`src/rtl/regfile_pkg.sv`:
```
// Shared sizing defaults and address helpers for the scoreboarded register file.
package regfile_pkg;

    localparam int XLEN_DEF   = 32;
    localparam int NREGS_DEF  = 32;
    localparam int NUM_RD_DEF = 2;

    // Register 0 is hardwired: reads return zero, writes and issues are dropped.
    localparam int REG_ZERO = 0;

    function automatic int addr_width(input int nregs);
        return (nregs > 1) ? $clog2(nregs) : 1;
    endfunction

    localparam int AW_DEF = addr_width(NREGS_DEF);

endpackage

```
`src/rtl/rf_read_port.sv`:
```
// One combinational read port: register select, same-cycle write forwarding and busy select.
module rf_read_port
    import regfile_pkg::*;
#(
    parameter int XLEN   = XLEN_DEF,
    parameter int NREGS  = NREGS_DEF,
    parameter bit BYPASS = 1'b1,
    localparam int AW    = addr_width(NREGS)
) (
    input  logic [AW-1:0]               raddr,
    input  logic [NREGS-1:0][XLEN-1:0]  regs,
    input  logic [NREGS-1:0]            busy,
    input  logic                        wr_fwd,
    input  logic [AW-1:0]               waddr,
    input  logic [XLEN-1:0]             wdata,
    output logic [XLEN-1:0]             rdata,
    output logic                        rbusy
);

    logic hit;

    // wr_fwd is already qualified by the top (non-zero address, not in reset).
    if (BYPASS) begin : g_bypass
        assign hit = wr_fwd && (waddr == raddr);
    end else begin : g_no_bypass
        logic unused_fwd;
        assign unused_fwd = ^{wr_fwd, waddr, wdata};
        assign hit        = 1'b0;
    end

    always_comb begin
        rdata = regs[raddr];
        rbusy = busy[raddr];
        if (hit) begin
            rdata = wdata;
            rbusy = 1'b0;
        end
    end

endmodule

```
`src/rtl/regfile_sb.sv`:
```
// Multi-port integer register file with write bypass and a per-register busy scoreboard.
module regfile_sb
    import regfile_pkg::*;
#(
    parameter int XLEN   = XLEN_DEF,
    parameter int NREGS  = NREGS_DEF,
    parameter int NUM_RD = NUM_RD_DEF,
    parameter bit BYPASS = 1'b1,
    localparam int AW    = addr_width(NREGS)
) (
    input  logic                     clk,
    input  logic                     rst_n,
    input  logic [NUM_RD*AW-1:0]     raddr,
    output logic [NUM_RD*XLEN-1:0]   rdata,
    output logic [NUM_RD-1:0]        rbusy,
    input  logic                     we,
    input  logic [AW-1:0]            waddr,
    input  logic [XLEN-1:0]          wdata,
    input  logic                     iss_en,
    input  logic [AW-1:0]            iss_addr,
    output logic                     any_busy
);

    logic [XLEN-1:0]            regs_q [1:NREGS-1];
    logic [NREGS-1:1]           busy_q;
    logic [NREGS-1:0][XLEN-1:0] reg_view;
    logic [NREGS-1:0]           busy_view;
    logic                       wr_ok;
    logic                       iss_ok;
    logic                       wr_fwd;

    assign wr_ok  = we && (waddr != AW'(REG_ZERO));
    assign iss_ok = iss_en && (iss_addr != AW'(REG_ZERO));
    // Forwarding is suppressed in reset so every read port shows zero.
    assign wr_fwd = wr_ok && rst_n;

    // Issue is applied after the write so a same-cycle issue leaves the register busy.
    always_ff @(posedge clk or negedge rst_n) begin
        if (!rst_n) begin
            for (int i = 1; i < NREGS; i++) begin
                regs_q[i] <= '0;
            end
            busy_q <= '0;
        end else begin
            if (wr_ok) begin
                regs_q[waddr] <= wdata;
                busy_q[waddr] <= 1'b0;
            end
            if (iss_ok) begin
                busy_q[iss_addr] <= 1'b1;
            end
        end
    end

    always_comb begin
        reg_view = '0;
        for (int i = 1; i < NREGS; i++) begin
            reg_view[i] = regs_q[i];
        end
    end

    assign busy_view = {busy_q, 1'b0};
    assign any_busy  = |busy_q;

    for (genvar g = 0; g < NUM_RD; g++) begin : g_rd
        rf_read_port #(
            .XLEN   (XLEN),
            .NREGS  (NREGS),
            .BYPASS (BYPASS)
        ) u_port (
            .raddr  (raddr[g*AW +: AW]),
            .regs   (reg_view),
            .busy   (busy_view),
            .wr_fwd (wr_fwd),
            .waddr  (waddr),
            .wdata  (wdata),
            .rdata  (rdata[g*XLEN +: XLEN]),
            .rbusy  (rbusy[g])
        );
    end

endmodule

```
`config.mk`:
```
export PLATFORM = asap7
export DESIGN_NAME = regfile_sb
export DESIGN_NICKNAME = d
export VERILOG_FILES = /design/src/rtl/regfile_pkg.sv /design/src/rtl/rf_read_port.sv /design/src/rtl/regfile_sb.sv
export SDC_FILE = /design/constraint.sdc
export NUM_CORES = 2
export LEC_CHECK = 0
export ABC_AREA = 1
export BUFFER_PORTS_ARGS = -buffer_cell BUFx2_ASAP7_75t_R
export CAP_MARGIN = 10
export CORE_MARGIN = 1.2
export CORE_UTILIZATION = 25
export CORNER = BC
export DETAILED_ROUTE_END_ITERATION = 6
export HOLD_SLACK_MARGIN = 2.0
export MAX_ROUTING_LAYER = M5
export PLACE_DENSITY = 0.41
export SKIP_LAST_GASP = 1
export SYNTH_ARGS = -nofsm -noshare
export SYNTH_HDL_FRONTEND = slang
export SYNTH_SLANG_ARGS = --single-unit
```
`constraint.sdc`:
```
# times in ps, capacitances in fF
create_clock -name clk -period 325 [get_ports clk]
set_input_delay 48.75 -clock clk [delete_from_list [all_inputs] [get_ports clk]]
set_output_delay 48.75 -clock clk [all_outputs]
set_load 1 [all_outputs]
```
==> metrics.csv <==
metric,value,unit
status,finished with violations,
violations,max-slew violations,
portBuffers,122,
overflow,0,
clock_latency,84,ps
area_delta_synth_final,12.98,%
synthArstFlopShare,100.0,%
vdd_drop_max,10.10,mV
grt_use_total,13.10,%
crit_fanout,30,
syn_area,1063,um^2
worst_ep_required_time,276,ps
drc_errors,0,
cpLargestDelayFamily,buffers and inverters,
worst-setup-path-type,in2out,
p_per_area,13420,nW/um^2
place_inst,9812,
rows,240,
max_freq,3102,MHz
worstPathCellList,"BUFx8, BUFx6f, BUFx6f, AND2x2, AOI211x1, OAI21x1, NOR2x1, OAI21x1, OAI21x1, BUFx2",
detail_route.wl_per_cell,3.942,um
slowest_stage,AND2x2,
ys_ff_latch,1023,
finClkSkew,0,ps
die_h,67.61,um
hpwl,27.06,mm
routed_wl,39.75,mm
path_buf_inv,4,
hold_viol_final,0,
root_buffer,BUFx16f,
grt_pass1_vias,69460,
via_count,84050,
core,4220,um^2
syn_avg_cell_area,0.1312,um^2
crit_path_frequent_cell,OAI21x1,
die-area,4571,um^2
place.gp.congestion,0.6420,
leakage,626.3,nW
power,16.12,mW
viasPerCell,8.335,
worstReg2RegStart,reg_view[311],
period_needed,322.4,ps
start_util,25.19,%
drv_slew,29,
max_slew_margin,-4.586,%
cp.arrival,274,ps
grt_start_max_net_pins,91,
cts_tree,built,
grt_pass1_wl,53.75,mm
final_common_cell,NAND2x1,
layout.nets,9366,
synth_flop_cell,DFFASRHQNx1,
regToRegEndpoint,reg_view[311],
dr.pass1.iters,6,
ys_types,28,
min_to,reg_view[53],
setup_violations,0,
yosysSeqAreaShare,36.48,%
h-tree-depth,2,
rsz0062_at_grt,yes,
clk_pin_slew,15,ps
whs_path_depth,3,
io_pins,123,
clock_path_buffers,3,
die_w,67.61,um
drv_cap,0,
cts_buffers,61,
cts.sinks,1023,
drtIter0Drc,1669,
netlist_instances,8105,
reg2regPathDepth,3,
cp-start-kind,primary input,
drive_above_1_share,24.63,%
critical_path.endpoint_type,output pin,
ys_warn_count,1,
ant_nets,0,
slowest_delay,31,ps
final_cells,10080,
hp-class,in2reg,
period_share,99.21,%
hold_start,wdata[21],
final_cell_mix,"1355 x NAND2x1, 1023 x DFFASRHQNx1, 1023 x TIEHIx1, 997 x OAI21x1, 957 x NOR2x1",
reg2reg_slack,202,ps
diodes,0,
tightest_slew,334.7,ps
worst min-delay path, stage by stage:
cell and delay, ps:
BUFx2 10, BUFx2 32, OA21x2 25
registers in the layout (all words and copies together) (netlist names):
register,flops
reg_view,992
busy_q,31
through the flow:
stage	worst slack, ps	util (%)	instance area [um^2]	hold slack (ps)	TNS [ps]
6_report	2.576	28.46	1201	19.19	0
5_1_grt	-2.195	28.46	1201	6.510	-9.248
4_1_cts	0.06631	28.23	1191	2.208	0
3_5_place_dp	-0.5931	27.25	1150	49.92	-0.5931
3_3_place_gp	0.2517	27.25	1150	49.65	0
2_1_floorplan	72.70	-	1108	31.85	0
cell families (layout without fill, tap and decap cells):
family                    count (synthesis)  after routing  synth area share [%]
DFF                                    1023           1023                 36.48
other                                     1           1023              0.004115
AOI/OAI and AO/OA                      3068           3068                 32.81
and+or+nand+nor                        2797           2797                 23.07
xor gates and xnor gates                 10             10                0.1509
buffers and inverters                  1206           1441                 7.482
synthesized netlist by cell type (17+ instances only):
| cell type | instances | area, um^2 |
|---|---|---|
| AOI211x1 | 320 | 55.99 |
| AO21x1 | 548 | 47.94 |
| INVx1 | 433 | 18.94 |
| AOI21x1 | 342 | 39.89 |
| DFFASRHQNx1 | 1023 | 387.8 |
| AND2x2 | 403 | 35.25 |
| NOR2x1 | 957 | 83.72 |
| BUFx3 | 139 | 12.16 |
| BUFx2 | 575 | 41.92 |
| OAI21x1 | 997 | 116.3 |
| NAND2x1 | 1398 | 122.3 |
| BUFx4 | 17 | 1.735 |
| AND3x1 | 18 | 1.575 |
| AO22x1 | 27 | 3.543 |
| BUFx5 | 22 | 2.566 |
| OA21x2 | 830 | 84.71 |
final cells by class:
class / count / area [um^2]
fill: 19270 / 3019
multi-input combinational: 5875 / 598.3
sequential: 1023 / 387.8
timing repair buffer: 886 / 95.43
tie: 1023 / 44.75
clock buffer: 96 / 31.92
tap: 722 / 21.05
inverter: 440 / 19.79
clock inverter: 19 / 1.910
repair_timing:
item                                    CTS  global route
endpoints found under the hold margin   717             0
pin swaps                                 6            44
cloned                                    0             4
hold buffers                            101             0
resized for setup                         1            87
setup buffers                             2            53
endpoints found under the setup margin    5            28
worst max-delay path by stage:
stage,depth (start not counted),to,startpoint,slack (ps)
global placement,9,rdata[10],waddr[4],0.3
CTS,7,rdata[29],reg_view[509],0.07
floorplan,11,rbusy[1],raddr[6],73
global route,14,rdata[27],raddr[0],-2
detailed placement,9,rdata[10],raddr[2],-0.6
finish,10,rdata[39],raddr[5],3
per-layer routing:
metal / vias to the layer above / wire length, um / global-route usage, %
M3: 4630 / 18530 / 19.65
M7: - / 0 / -
M5: 0 / 497 / 0.9421
M6: 0 / 0 / -
M2: 51130 / 17340 / 26.07
M4: 269 / 3382 / 2.428
M1: 28020 / - / -
report_power, final:
part	leakage, nW	total (mW)	switching, mW	internal, mW
registers	123	6.23	0.831	5.39
logic	470	5.01	2.74	2.26
clock network	33.7	4.89	1.93	2.96
(Power assumes the default switching activity.)
